File: src/rtl/fdc_disk_server.sv
// fdc_disk_server
//   Sector service engine between the NEC765 FDC core and the host storage
//   controller. Decodes one FDC request at a time from disk_sr, issues a
//   single host transaction for it (read, write, seek or read-id), moves the
//   sector payload between the host byte stream and the FDC FIFOs, and
//   reports done/error/presence/sector-id on disk_cr.
//
// Ports
//   clk, rst_n              clock, async active-low reset
//   disk_sr / disk_cr       FDC request word in / status word out
//   disk_data_in/clkin      read byte + 1-cycle strobe into FDC input FIFO
//   disk_data_out/clkout    write byte from FDC output FIFO + 1-cycle pull strobe
//   disk_present            per-drive image mounted (bit0 = A)
//   host_req/op/drive/track/sector   transaction request, held until host_ack
//   host_ack/err            one-cycle completion + error qualifier
//   host_rd_*               read byte stream (valid/ready)
//   host_wr_*               write byte stream (valid/ready)
module fdc_disk_server #(
    parameter int SECTOR_BYTES = 512,
    parameter int PACE         = 0
) (
    input  logic        clk,
    input  logic        rst_n,
    input  logic [31:0] disk_sr,
    output logic [31:0] disk_cr,
    output logic [7:0]  disk_data_in,
    output logic        disk_data_clkin,
    input  logic [7:0]  disk_data_out,
    output logic        disk_data_clkout,
    input  logic [1:0]  disk_present,
    output logic        host_req,
    output logic [1:0]  host_op,
    output logic        host_drive,
    output logic [7:0]  host_track,
    output logic [7:0]  host_sector,
    input  logic        host_ack,
    input  logic        host_err,
    input  logic [7:0]  host_rd_data,
    input  logic        host_rd_valid,
    output logic        host_rd_ready,
    output logic [7:0]  host_wr_data,
    output logic        host_wr_valid,
    input  logic        host_wr_ready
);

    localparam int             CW  = 10;
    localparam logic [CW-1:0]  SEC = CW'(SECTOR_BYTES);

    localparam logic [1:0] OP_RD  = 2'd0;
    localparam logic [1:0] OP_WR  = 2'd1;
    localparam logic [1:0] OP_SK  = 2'd2;
    localparam logic [1:0] OP_RID = 2'd3;

    typedef enum logic [2:0] {S_IDLE, S_READ, S_WRITE, S_SEEK, S_RID, S_DONE} state_t;
    // Per-byte write sub-sequence: pull strobe, strobe cycle, capture, hand to host
    typedef enum logic [1:0] {W_PULL, W_STROBE, W_CAPT, W_PUSH} wph_t;

    state_t         state;
    wph_t           wph;
    logic [CW-1:0]  count;
    logic [7:0]     pace_cnt;
    logic [1:0]     rid_hist;
    logic           hist_vld;
    logic           sel;
    logic           is_rid;
    logic           done_q;
    logic           err_q;
    logic [7:0]     sector_id;

    logic           wr_req, rd_req, sk_req, rid_req, lvl_req;
    logic [1:0]     rid_chg;
    logic           req_vld, req_drv;
    logic [1:0]     req_op;
    logic           abort, rd_accept, wr_last;
    logic [CW-1:0]  cnt_inc;
    logic           unused_sr;

    assign unused_sr = ^{disk_sr[31:26], disk_sr[19], disk_sr[16]};

    assign wr_req  = |disk_sr[21:20];
    assign rd_req  = |disk_sr[18:17];
    assign sk_req  = |disk_sr[25:24];
    assign lvl_req = wr_req | rd_req | sk_req;
    // History is invalid for the first cycle after reset so the idle level
    // of the toggle pair is learned rather than seen as a request.
    assign rid_chg = hist_vld ? (disk_sr[23:22] ^ rid_hist) : 2'b00;
    assign rid_req = |rid_chg;

    always_comb begin
        req_vld = 1'b1;
        req_op  = OP_RD;
        req_drv = 1'b0;
        if (wr_req) begin
            req_op  = OP_WR;
            req_drv = disk_sr[21];
        end else if (rd_req) begin
            req_op  = OP_RD;
            req_drv = disk_sr[18];
        end else if (sk_req) begin
            req_op  = OP_SK;
            req_drv = disk_sr[25];
        end else if (rid_req) begin
            req_op  = OP_RID;
            req_drv = rid_chg[1];
        end else begin
            req_vld = 1'b0;
        end
    end

    // FDC dropped its level request mid-transaction (FDC reset)
    assign abort = ((state == S_READ)  && !rd_req) ||
                   ((state == S_WRITE) && !wr_req) ||
                   ((state == S_SEEK)  && !sk_req);

    assign host_rd_ready = (state == S_READ) && (count < SEC) && (pace_cnt == 8'd0);
    assign rd_accept     = host_rd_valid && host_rd_ready;
    assign cnt_inc       = count + CW'(1);
    // Final write byte handed over in the same cycle as host_ack
    assign wr_last       = (wph == W_PUSH) && host_wr_valid && host_wr_ready && (cnt_inc == SEC);

    assign disk_cr = {sector_id, 18'd0, disk_present[sel], done_q, err_q, 3'd0};

    always_ff @(posedge clk or negedge rst_n) begin
        if (!rst_n) begin
            state            <= S_IDLE;
            wph              <= W_PULL;
            count            <= '0;
            pace_cnt         <= 8'd0;
            rid_hist         <= 2'b00;
            hist_vld         <= 1'b0;
            sel              <= 1'b0;
            is_rid           <= 1'b0;
            done_q           <= 1'b0;
            err_q            <= 1'b0;
            sector_id        <= 8'd0;
            host_req         <= 1'b0;
            host_op          <= OP_RD;
            host_drive       <= 1'b0;
            host_track       <= 8'd0;
            host_sector      <= 8'd0;
            host_wr_data     <= 8'd0;
            host_wr_valid    <= 1'b0;
            disk_data_in     <= 8'd0;
            disk_data_clkin  <= 1'b0;
            disk_data_clkout <= 1'b0;
        end else begin
            disk_data_clkin  <= 1'b0;
            disk_data_clkout <= 1'b0;
            rid_hist         <= disk_sr[23:22];
            hist_vld         <= 1'b1;
            if (pace_cnt != 8'd0)
                pace_cnt <= pace_cnt - 8'd1;

            if (abort) begin
                host_req      <= 1'b0;
                host_wr_valid <= 1'b0;
                state         <= S_IDLE;
            end else begin
                case (state)
                    S_IDLE: begin
                        count <= '0;
                        wph   <= W_PULL;
                        if (req_vld) begin
                            sel         <= req_drv;
                            host_drive  <= req_drv;
                            host_op     <= req_op;
                            host_track  <= {disk_sr[14:8], disk_sr[15]};
                            host_sector <= disk_sr[7:0];
                            is_rid      <= (req_op == OP_RID);
                            if (!disk_present[req_drv]) begin
                                done_q <= 1'b1;
                                err_q  <= 1'b1;
                                state  <= S_DONE;
                            end else begin
                                host_req <= 1'b1;
                                case (req_op)
                                    OP_RD:   state <= S_READ;
                                    OP_WR:   state <= S_WRITE;
                                    OP_SK:   state <= S_SEEK;
                                    default: state <= S_RID;
                                endcase
                            end
                        end
                    end

                    S_READ: begin
                        if (rd_accept) begin
                            disk_data_in    <= host_rd_data;
                            disk_data_clkin <= 1'b1;
                            count           <= cnt_inc;
                            pace_cnt        <= 8'(PACE);
                        end
                        if (host_ack) begin
                            host_req <= 1'b0;
                            done_q   <= 1'b1;
                            err_q    <= host_err | ((rd_accept ? cnt_inc : count) != SEC);
                            state    <= S_DONE;
                        end
                    end

                    S_WRITE: begin
                        if (host_ack) begin
                            host_req      <= 1'b0;
                            host_wr_valid <= 1'b0;
                            done_q        <= 1'b1;
                            err_q         <= host_err | !((count == SEC) || wr_last);
                            state         <= S_DONE;
                        end else if (count != SEC) begin
                            case (wph)
                                W_PULL: begin
                                    disk_data_clkout <= 1'b1;
                                    wph              <= W_STROBE;
                                end
                                W_STROBE: wph <= W_CAPT;
                                W_CAPT: begin
                                    host_wr_data  <= disk_data_out;
                                    host_wr_valid <= 1'b1;
                                    wph           <= W_PUSH;
                                end
                                default: begin
                                    if (host_wr_ready) begin
                                        host_wr_valid <= 1'b0;
                                        count         <= cnt_inc;
                                        wph           <= W_PULL;
                                    end
                                end
                            endcase
                        end
                    end

                    S_SEEK, S_RID: begin
                        if (host_ack) begin
                            host_req <= 1'b0;
                            done_q   <= 1'b1;
                            err_q    <= host_err;
                            if (state == S_RID && !host_err)
                                sector_id <= host_rd_data;
                            state    <= S_DONE;
                        end
                    end

                    S_DONE: begin
                        // Read-id has no level to wait on: done is a 1-cycle pulse
                        if (is_rid || !lvl_req) begin
                            done_q <= 1'b0;
                            err_q  <= 1'b0;
                            state  <= S_IDLE;
                        end
                    end

                    default: state <= S_IDLE;
                endcase
            end
        end
    end

endmodule

File: config.mk
export PLATFORM = asap7
export DESIGN_NAME = fdc_disk_server
export DESIGN_NICKNAME = d
export VERILOG_FILES = /design/src/rtl/fdc_disk_server.sv
export SDC_FILE = /design/constraint.sdc
export NUM_CORES = 1
export LEC_CHECK = 0
export ABC_AREA = 1
export BUFFER_PORTS_ARGS = -buffer_cell BUFx2_ASAP7_75t_R
export CELL_PAD_IN_SITES_DETAIL_PLACEMENT = 0
export CELL_PAD_IN_SITES_GLOBAL_PLACEMENT = 1
export CORE_MARGIN = 1
export CORE_UTILIZATION = 33
export CORNER = WC
export CTS_CLUSTER_SIZE = 25
export DETAILED_ROUTE_END_ITERATION = 8
export GPL_TIMING_DRIVEN = 0
export HOLD_SLACK_MARGIN = 5.0
export PLACE_DENSITY = 0.73
export RECOVER_POWER = 50
export SKIP_CTS_REPAIR_TIMING = 1
export SLEW_MARGIN = 40
export SYNTH_ARGS = -nofsm -noshare
export SYNTH_HDL_FRONTEND = slang
export SYNTH_SLANG_ARGS = --single-unit
export TNS_END_PERCENT = 5
File: constraint.sdc
# times in ps, capacitances in fF
create_clock -name clk -period 461 [get_ports clk]
set_clock_uncertainty 10 [all_clocks]
set_input_delay 46.1 -clock clk [delete_from_list [all_inputs] [get_ports clk]]
set_output_delay 46.1 -clock clk [all_outputs]
set_load 2 [all_outputs]
==> flow_summary_export.csv, run 1 <==
group,metric,value,unit
status,outcome,"complete, but fails checks",
status,violations,"setup timing",
timing,fin_ws,-48.1,ps
critical_path,r2r-start,"state[0]$_DFFE_PN0P_",
drt,vias_per_cell,5.71,
drt,drc,0,
critical_path,ff2ff_setup_slack,-48,ps
drt,wl_per_cell,1.62,um
place,port_buffers,97,
hold_path,hold_path_depth,4,
synth,synth_area,67.2,um2
drt,wl_m2,565,um
drt,wl_m4,99,um
drt,drtAntennaViolNets,0,
drt,dr_wl_m3,735,um
synth,yosysUniqueCellTypes,35,
drt,drtPass1Iterations,3,
timing,hold_viol_final,0,
hold_path,holdPathEnd,"host_wr_valid$_DFFE_PN0P_",
critical_path,criticalPathCategory,"flop to flop",
critical_path,start_kind,"flop",
floorplanning,dieArea,265,um2
floorplanning,io_pins,128,
pwr,pwr_density_cell,9400,nW/um2
synth,ys.flop_type,"DFFASRHQNx1",
timing,period_share,1.10,
synth,synth_xor_xnor_area_share,0.0191,
hold_path,hp-class,"input port to flop",
synth,yosysTopAreaCellShare,0.429,
critical_path,arrival,560,ps
final_layout,post_route_cells_drive_above_1_share,0.393,
timing,maxSlewHeadroom,0.369,
synth,synth_fa_ha_area_frac,0,
cts,ctsLongestPathBuffers,2,
place,gp_congestion,0.561,
critical_path,endpoint_kind,"flop",
global_route,grt_first_pass_wirelength,2260,um
timing,worst_slew_pin_slew,202,ps
cts,cts.root.buffer_cell,"BUFx4",
global_route,grt_use_total,0.0659,
cts,clk_pin_slew,34,ps
timing,rsz0062_at_grt,"yes",
synth,async_flop_share,1.00,
final_layout,area_growth,35.5,%
timing,period_minus_slack,509,ps
final_layout,finalNetCount,872,
critical_path,setup.worst_path.start,"state[0]$_DFFE_PN0P_",
cts,clk_latency,92,ps
synth,yosysTopAreaCell,"DFFASRHQNx1",
global_route,grt_pass1_vias,4794,
timing,fmax,1.96,GHz
pwr,p_leak,972,nW
floorplanning,core_region_area,199,um2
critical_path,required,512,ps
drt,drt_iter0_markers,81,
cts,h-tree-depth,3,
critical_path,crit_fanout,5,
floorplanning,dieHeight,16.3,um
synth,syn_avg_cell_area,0.129,um2
cts,cts-buffers-inserted,9,
timing,fin_tns_setup,-1098,ps
synth,synth_warnings,1,
critical_path,rr_endpoint,"count[1]$_DFFE_PN0P_",
global_route,grt_max_degree,30,
drt,vias,5266,
critical_path,rr_worst_depth,9,
floorplanning,fp.dieW,16.3,um
cts,cts_sinks,76,
floorplanning,start_util,0.337,
synth,ys_ff_latch,76,
hold_path,min_from,"host_wr_ready",
global_route,overflow,0,
timing,setup_viol,35,
timing,worst_hold_slack,9.91,ps
synth,synth-compound-area-share,0.186,
synth,synth_comb_area_leader,"simple AND/OR/NAND/NOR gates",
synth,synth-simple-area-share,0.249,
timing,slew_viol_final,0,
synth,ys_top_cells_by_area,"DFFASRHQNx1, NAND2x1, AO21x1",
synth,seq_area_frac_synth,0.429,
place,dp_hpwl,1130,um
synth,postSynthCellCount,519,
floorplanning,rows,52,
final_layout,antenna_cells,0,
flow_run,cap_violations,0,
drt,drt_wl_total,1490,um
pwr,irDropWorstVdd,2.66,mV
cts,cts_tree,"built",
## synthesized netlist by cell type (3+ instances only)
cell type	n
BUFx3	3
NOR3x1	3
NAND3x1	7
AND2x2	17
AOI21x1	11
AND4x1	5
OA21x2	16
OAI21x1	25
NOR2x1	39
NAND2x1	54
INVx1	94
DFFASRHQNx1	76
AND3x1	32
OR3x1	6
INVx2	6
BUFx6f	3
OA22x2	5
XOR2x2	6
AOI22x1	3
AO32x1	3
AO21x1	51
BUFx2	33
## metrics by stage
| step | utilization | power (W) | cells | setup slack, ps | cell area, um2 |
|---|---|---|---|---|---|
| 2_1_floorplan | - | 0.000609 | 615 | -48.8 | 71.5 |
| 3_3_place_gp | 0.409 | 0.000704 | 816 | -108 | 81.6 |
| 3_5_place_dp | 0.413 | 0.000709 | 818 | -108 | 82.3 |
| 4_1_cts | 0.421 | 0.000806 | 832 | -115 | 83.9 |
| 5_1_grt | 0.457 | 0.000893 | 923 | -62.0 | 91.1 |
| 6_report | 0.457 | 0.000856 | 923 | -48.1 | 91.1 |
## cells by family (layout without fill, tap and decap cells)
family / Yosys count / in the layout
flip-flops: 76 / 76
AND/OR/NAND/NOR: 172 / 172
AO/OA/AOI/OAI: 119 / 119
XOR/XNOR: 8 / 8
buffers and inverters: 142 / 346
other: 2 / 98
## flip-flops by register name, indices dropped and copies added (netlist names), 2 cells and up
| register | count |
|---|---|
| host_sector | 8 |
| host_track | 8 |
| disk_data_in | 8 |
| state | 3 |
| host_wr_data | 8 |
| sector_id | 8 |
| wph | 2 |
| rid_hist | 2 |
| host_op | 2 |
| count | 10 |
| pace_cnt | 8 |
## critical path, stage by stage (launching register included)
cell         delay [ps]
DFFASRHQNx1         118
INVx2                39
NAND3x2              37
INVx3                17
AO21x1               36
AOI21x1              45
OAI21x1              36
OR3x2                77
BUFx6f               41
AOI21x1              18
## per-layer routing
layer	part of all wire	GRT usage	vias to the layer above
M1	-	-	2110
M2	0.38	0.143	2807
M3	0.49	0.129	251
M4	0.066	0.0162	98
M5	0.063	0.0355	0
M6	0	0	0
M7	0	0	-
## report_power, final
part | switching, W | internal (W)
registers | 0.0000321 | 0.000210
clock network | 0.0000515 | 0.0000441
logic | 0.000282 | 0.000234
total | 0.000366 | 0.000489
## placed cells by master, fill, tap and decap left out, types with 7 or more instances in the layout
master,count
BUFx6f,9
BUFx4,9
TIELOx1,21
TIEHIx1,77
NAND2x1,51
NOR2x1,33
AND3x1,31
NAND3x1,7
INVx1,90
DFFASRHQNx1,76
BUFx2,215
OA21x2,16
AOI21x1,11
AO21x1,51
NOR2x2,8
OAI21x1,25
AND2x2,16
INVx2,8
## final cells by class
cell class              count  area, um2
fillers                  1090        108
clock inverters             3      0.248
clock buffers              11       1.33
repair buffers            190       14.1
tie cells                  98       4.29
plain buffers              40       3.43
inverters                 102       4.72
flip-flops and latches     76       28.8
well taps                 104       3.03
multi-input cells         299       31.1
## how the worst max path moves through the flow
stage / cells past startpoint / end
3_3_place_gp: 9 / count[7]$_DFFE_PN0P_
6_report: 9 / count[1]$_DFFE_PN0P_
4_1_cts: 9 / count[2]$_DFFE_PN0P_
2_1_floorplan: 10 / host_wr_data[5]$_DFFE_PN0P_
5_1_grt: 10 / count[2]$_DFFE_PN0P_
3_5_place_dp: 9 / count[2]$_DFFE_PN0P_
Power figures use the tool's default switching activity.
==> run 2, diff against run 1 <==
Settings changed: GPL_TIMING_DRIVEN 0 to default.
==> run 2 against run 1 <==
Against the previous run:
- the run still ends with setup timing unresolved
- worst hold slack worse by 0.51 ps
- cell area increased by 2.0%
- routed wire length grew 3.4%
- via count rose by 2.8%
- die area unchanged
- largest cell class unchanged
- highest routed layer unchanged
==> flow_summary_export.csv, run 2 (synthesized netlist as in run 1, its figures left out) <==
group,metric,value,unit
global_route,grt_pass1_vias,5106,
global_route,busiest_layer,"M2",
pwr,p_leak,981,nW
critical_path,rr_endpoint,"count[5]$_DFFE_PN0P_",
place,port_buffers,98,
timing,period_minus_slack,497,ps
critical_path,criticalPathCategory,"flop to flop",
timing,maxSlewHeadroom,0.300,
final_layout,area_growth,38.3,%
global_route,m3_usage,0.138,
final_layout,regMostFlops,"count",
critical_path,crit_slowest_cell,"DFFASRHQNx1",
final_layout,finalNetCount,895,
place,dp_hpwl,1190,um
floorplanning,core_region_area,199,um2
critical_path,setup.worst_path.start,"state[1]$_DFFE_PN0P_",
drt,drt_wl_total,1550,um
global_route,grt_use_total,0.0686,
global_route,overflow,0,
floorplanning,dieArea,265,um2
critical_path,ff2ff_setup_slack,-36,ps
critical_path,arrival,553,ps
drt,drc,0,
place,dp.cells,860,
drt,wl_per_cell,1.63,um
floorplanning,io_pins,128,
global_route,grt_first_pass_wirelength,2350,um
place,pre_cts_ws,-38.3,ps
final_layout,final_cell_mix,"BUFx2, INVx1, TIEHIx1",
status,outcome,"complete, but fails checks",
floorplanning,fp.dieW,16.3,um
critical_path,r2r-start,"state[1]$_DFFE_PN0P_",
drt,vias,5412,
status,violations,"setup timing",
global_route,grt_max_degree,33,
timing,hold_viol_final,0,
cts,ctsLongestPathBuffers,2,
critical_path,max_stage_delay,109,ps
timing,slew_viol_final,0,
critical_path,endpoint_kind,"flop",
critical_path,start_kind,"flop",
floorplanning,dieHeight,16.3,um
floorplanning,rows,52,
pwr,pwr_density_cell,9500,nW/um2
final_layout,post_route_cells_drive_above_1_share,0.400,
cts,clk_latency,94,ps
timing,rsz0062_at_grt,"yes",
flow_run,cap_violations,0,
hold_path,min_from,"host_wr_ready",
hold_path,holdPathEnd,"host_wr_valid$_DFFE_PN0P_",
drt,drtPass1Iterations,5,
final_layout,antenna_cells,0,
hold_path,hp-class,"input port to flop",
pwr,irDropWorstVdd,2.90,mV
drt,drt_iter0_markers,89,
critical_path,crit_fanout,5,
global_route,grt.m4_usage,0.0195,
cts,cts_sinks,76,
timing,fmax,2.01,GHz
critical_path,rr_worst_depth,10,
global_route,gr-usage-m2,0.142,
cts,cts_tree,"built",
final_layout,final_cells,947,
critical_path,cp_cell_sequence,"BUFx3 -> BUFx6f -> NAND3x2 -> INVx3 -> AO21x1 -> AOI21x1 -> OAI21x1 -> OR3x2 -> BUFx10 -> OAI21x1",
drt,drtAntennaViolNets,0,
timing,fin_ws,-36.4,ps
critical_path,required,517,ps
cts,cts-buffers-inserted,9,
cts,clk_pin_slew,35,ps
timing,worst_slew_pin_slew,224,ps
timing,worst_hold_slack,9.40,ps
timing,period_share,1.08,
place,gp_congestion,0.553,
cts,cts.root.buffer_cell,"BUFx4",
final_layout,largest_reg_flops,10,
critical_path,crit_top_cell,"OAI21x1",
timing,setup_viol,36,
floorplanning,start_util,0.337,
final_layout,final_common_cell,"BUFx2",
drt,vias_per_cell,5.71,
hold_path,hold_path_depth,4,
cts,h-tree-depth,3,
run 2: changes by cell type in the layout (fill, tap and decap cells not counted), moves of 2 or more:
cell	change
BUFx2	+17
NOR2x2	-4
INVx1	+3
INVx4	-2
NAND3x2	+2
BUFx3	+5
NOR2x1	+4
BUFx6f	-2
run 2: cell type report:
class | count | area (um2)
Clock inverter | 3 | 0.248
Tie cell | 98 | 4.29
Sequential cell | 76 | 28.8
Multi-Input combinational cell | 301 | 31.4
Inverter | 102 | 4.62
Timing Repair Buffer | 251 | 19.2
Fill cell | 1115 | 106
Tap cell | 104 | 3.03
Clock buffer | 12 | 1.37
run 2: where the power goes:
part	switching (W)	leakage, nW	internal (W)
Clock	0.0000536	27.2	0.0000444
Combinational	0.000293	780	0.000256
Sequential	0.0000251	173	0.000210
Total	0.000372	981	0.000510
run 2: per-layer routing:
| metal | vias up | routed length (um) |
|---|---|---|
| M7 | - | 0 |
| M6 | 0 | 0 |
| M5 | 0 | 92 |
| M4 | 94 | 120 |
| M3 | 286 | 777 |
| M2 | 2872 | 555 |
| M1 | 2160 | - |
run 2: worst max path at each step:
stage	end	slack (ps)	cells after the start
2_1_floorplan	host_wr_data[5]$_DFFE_PN0P_	-49	10
3_3_place_gp	err_q$_DFFE_PN0P_	-35	11
3_5_place_dp	err_q$_DFFE_PN0P_	-38	11
4_1_cts	host_rd_ready	-61	6
5_1_grt	state[0]$_DFFE_PN0P_	-50	11
6_report	count[5]$_DFFE_PN0P_	-36	10
run 2: critical path: cells and delay by family, from the launching register on:
family / cells / cell delay (ps)
buffers and inverters: 4 / 134
DFF: 1 / 109
and+or+nand+nor: 2 / 99
AOI/OAI and AO/OA: 4 / 116
run 2: through the flow:
step / power (W) / utilization / setup TNS [ps] / area (um2)
after floorplan: 0.000609 / - / -1101 / 71.5
after global placement: 0.000743 / 0.426 / -685 / 85.0
after detailed placement: 0.000750 / 0.428 / -828 / 85.4
after CTS: 0.000848 / 0.437 / -1057 / 87.0
after global routing: 0.000922 / 0.466 / -1552 / 92.9
final: 0.000883 / 0.466 / -1007 / 92.9
==> run 3, diff against run 2 <==
Settings changed: SKIP_CTS_REPAIR_TIMING 1 to default.
==> run 3 against run 2 <==
Against the previous run:
- the run still ends with setup timing unresolved
- sequential share of layout area grew 0.25 points
- largest cell class unchanged
- sequential power is essentially flat
- die area is the same
- via count shrank 0.94%
- critical path depth is the same
- global-route usage grew 0.22 points
- flip-flop and latch count is the same
- cell area shrank 0.80%
- critical path type unchanged
- worst setup slack lost 0.23 ps
- maximum frequency is essentially flat
==> flow_summary_export.csv, run 3 (synthesized netlist as in run 1, its figures left out) <==
group,metric,value,unit
status,outcome,"complete, but fails checks",
status,violations,"setup timing",
final_layout,antenna_cells,0,
floorplanning,dieArea,265,um2
critical_path,rr_endpoint,"count[5]$_DFFE_PN0P_",
critical_path,required,514,ps
timing,maxSlewHeadroom,0.303,
critical_path,ff2ff_setup_slack,-37,ps
timing,worst_slew_pin_slew,223,ps
cts,clk_pin_slew,35,ps
pwr,p_leak,977,nW
global_route,overflow,0,
timing,rsz0062_at_grt,"yes",
drt,vias_per_cell,5.68,
cts,cts.root.buffer_cell,"BUFx4",
cts,h-tree-depth,3,
cts,cts-buffers-inserted,9,
critical_path,rr_worst_depth,10,
place,gp_congestion,0.553,
cts,cts_tree,"built",
final_layout,final_cell_mix,"BUFx2, INVx1, TIEHIx1",
timing,period_share,1.08,
critical_path,crit_end,"count[5]$_DFFE_PN0P_",
final_layout,regMostFlops,"count",
critical_path,criticalPathCategory,"flop to flop",
critical_path,arrival,551,ps
drt,drtPass1Iterations,3,
critical_path,crit_slowest_cell,"DFFASRHQNx1",
final_layout,num-fill-cells,1126,
critical_path,r2r-start,"state[1]$_DFFE_PN0P_",
pwr,irDropWorstVdd,2.82,mV
hold_path,hp-class,"input port to flop",
floorplanning,dieHeight,16.3,um
critical_path,setup.worst_path.start,"state[1]$_DFFE_PN0P_",
floorplanning,rows,52,
cts,ctsLongestPathBuffers,2,
timing,setup_viol,34,
critical_path,max_stage_delay,115,ps
timing,period_minus_slack,498,ps
drt,wl_m4,108,um
final_layout,area_growth,37.1,%
timing,slew_viol_final,0,
global_route,grt_max_degree,33,
final_layout,post_route_cells_drive_above_1_share,0.394,
floorplanning,core_region_area,199,um2
drt,drc,0,
floorplanning,io_pins,128,
critical_path,start_kind,"flop",
drt,dr_wl_m3,763,um
timing,hold_viol_final,0,
drt,drtAntennaViolNets,0,
drt,drt_wl_total,1510,um
critical_path,endpoint_kind,"flop",
floorplanning,start_util,0.337,
timing,fin_ws,-36.7,ps
critical_path,cp_cell_sequence,"BUFx3 -> BUFx6f -> NAND3x2 -> INVx3 -> AO21x1 -> AOI21x1 -> OAI21x1 -> OR3x1 -> BUFx10 -> OAI21x1",
pwr,pwr_density_cell,9390,nW/um2
drt,wl_per_cell,1.60,um
pwr,p_total,0.000866,W
cts,cts_sinks,76,
critical_path,crit_fanout,20,
drt,vias,5361,
global_route,grt_pass1_vias,5485,
timing,fmax,2.01,GHz
drt,drt_iter0_markers,78,
floorplanning,fp.dieW,16.3,um
flow_run,cap_violations,0,
global_route,grt_use_total,0.0708,
global_route,grt_first_pass_wirelength,2440,um
place,port_buffers,98,
final_layout,final_common_cell,"BUFx2",
drt,wl_m2,543,um
critical_path,crit_top_cell,"OAI21x1",
cts,clk_latency,94,ps
place,dp_hpwl,1190,um
final_layout,largest_reg_flops,10,
hold_path,min_from,"host_wr_ready",
timing,worst_hold_slack,8.78,ps
final_layout,finalNetCount,892,
-- run 3: cell types whose count changed in the layout (fill, tap and decap cells not counted), sizes merged --
cell   change
NAND3      -2
BUF        -1
-- run 3: worst max-delay path: cells and delay by family (launching register included) --
family                 cells  cell delay [ps]
AOI/OAI and AO/OA          4              130
buffers and inverters      4              131
DFF                        1              115
and+or+nand+nor            2               74
-- run 3: timing repair --
action / CTS / global route
hold buffers: 60 / 1
pin swaps: 21 / 10
setup buffers: 6 / 2
resized for setup: 8 / 5
hold endpoints to repair: 104 / 1
endpoints found under the setup margin: 35 / 48
-- run 3: cell type report --
class                      instances  area [um2]  share of cell area
clock buffer                      12        1.37              0.0149
timing repair buffer             250        19.0               0.206
tie                               98        4.29              0.0465
inverter                         102        4.61              0.0500
tap                              104        3.03              0.0329
sequential                        76        28.8               0.313
multi-input combinational        299        30.8               0.334
clock inverter                     3       0.248             0.00269
-- run 3: worst min path at each step --
stage | to | cells after the start
finish | host_wr_valid$_DFFE_PN0P_ | 4
global route | sel$_DFFE_PN0P_ | 4
CTS | host_wr_valid$_DFFE_PN0P_ | 4
detailed placement | disk_data_in[7]$_DFFE_PN0P_ | 1
global placement | rid_hist[0]$_DFF_PN0_ | 1
floorplan | count[0]$_DFFE_PN0P_ | 0
-- run 3: through the flow --
stage / utilization / setup WS (ps) / instances / instance area [um2] / setup TNS [ps]
final: 0.462 / -36.7 / 944 / 92.2 / -810
after global routing: 0.462 / -55.7 / 944 / 92.2 / -1364
after CTS: 0.462 / -38.0 / 941 / 92.2 / -822
after detailed placement: 0.428 / -38.3 / 860 / 85.4 / -828
after global placement: 0.426 / -35.3 / 858 / 85.0 / -685
after floorplan: - / -48.8 / 615 / 71.5 / -1101
-- run 3: routing by layer --
layer | share of wire | global-route usage
M3 | 0.51 | 0.150
M4 | 0.072 | 0.0196
M5 | 0.062 | 0.0309
M6 | 0 | 0
M2 | 0.36 | 0.144
M7 | 0 | 0
-- run 3: power breakdown --
part / internal (W) / switching, W / leakage (nW)
Sequential: 0.000210 / 0.0000251 / 173
Combinational: 0.000247 / 0.000284 / 776
Clock: 0.0000444 / 0.0000536 / 27.2
Total: 0.000502 / 0.000363 / 977
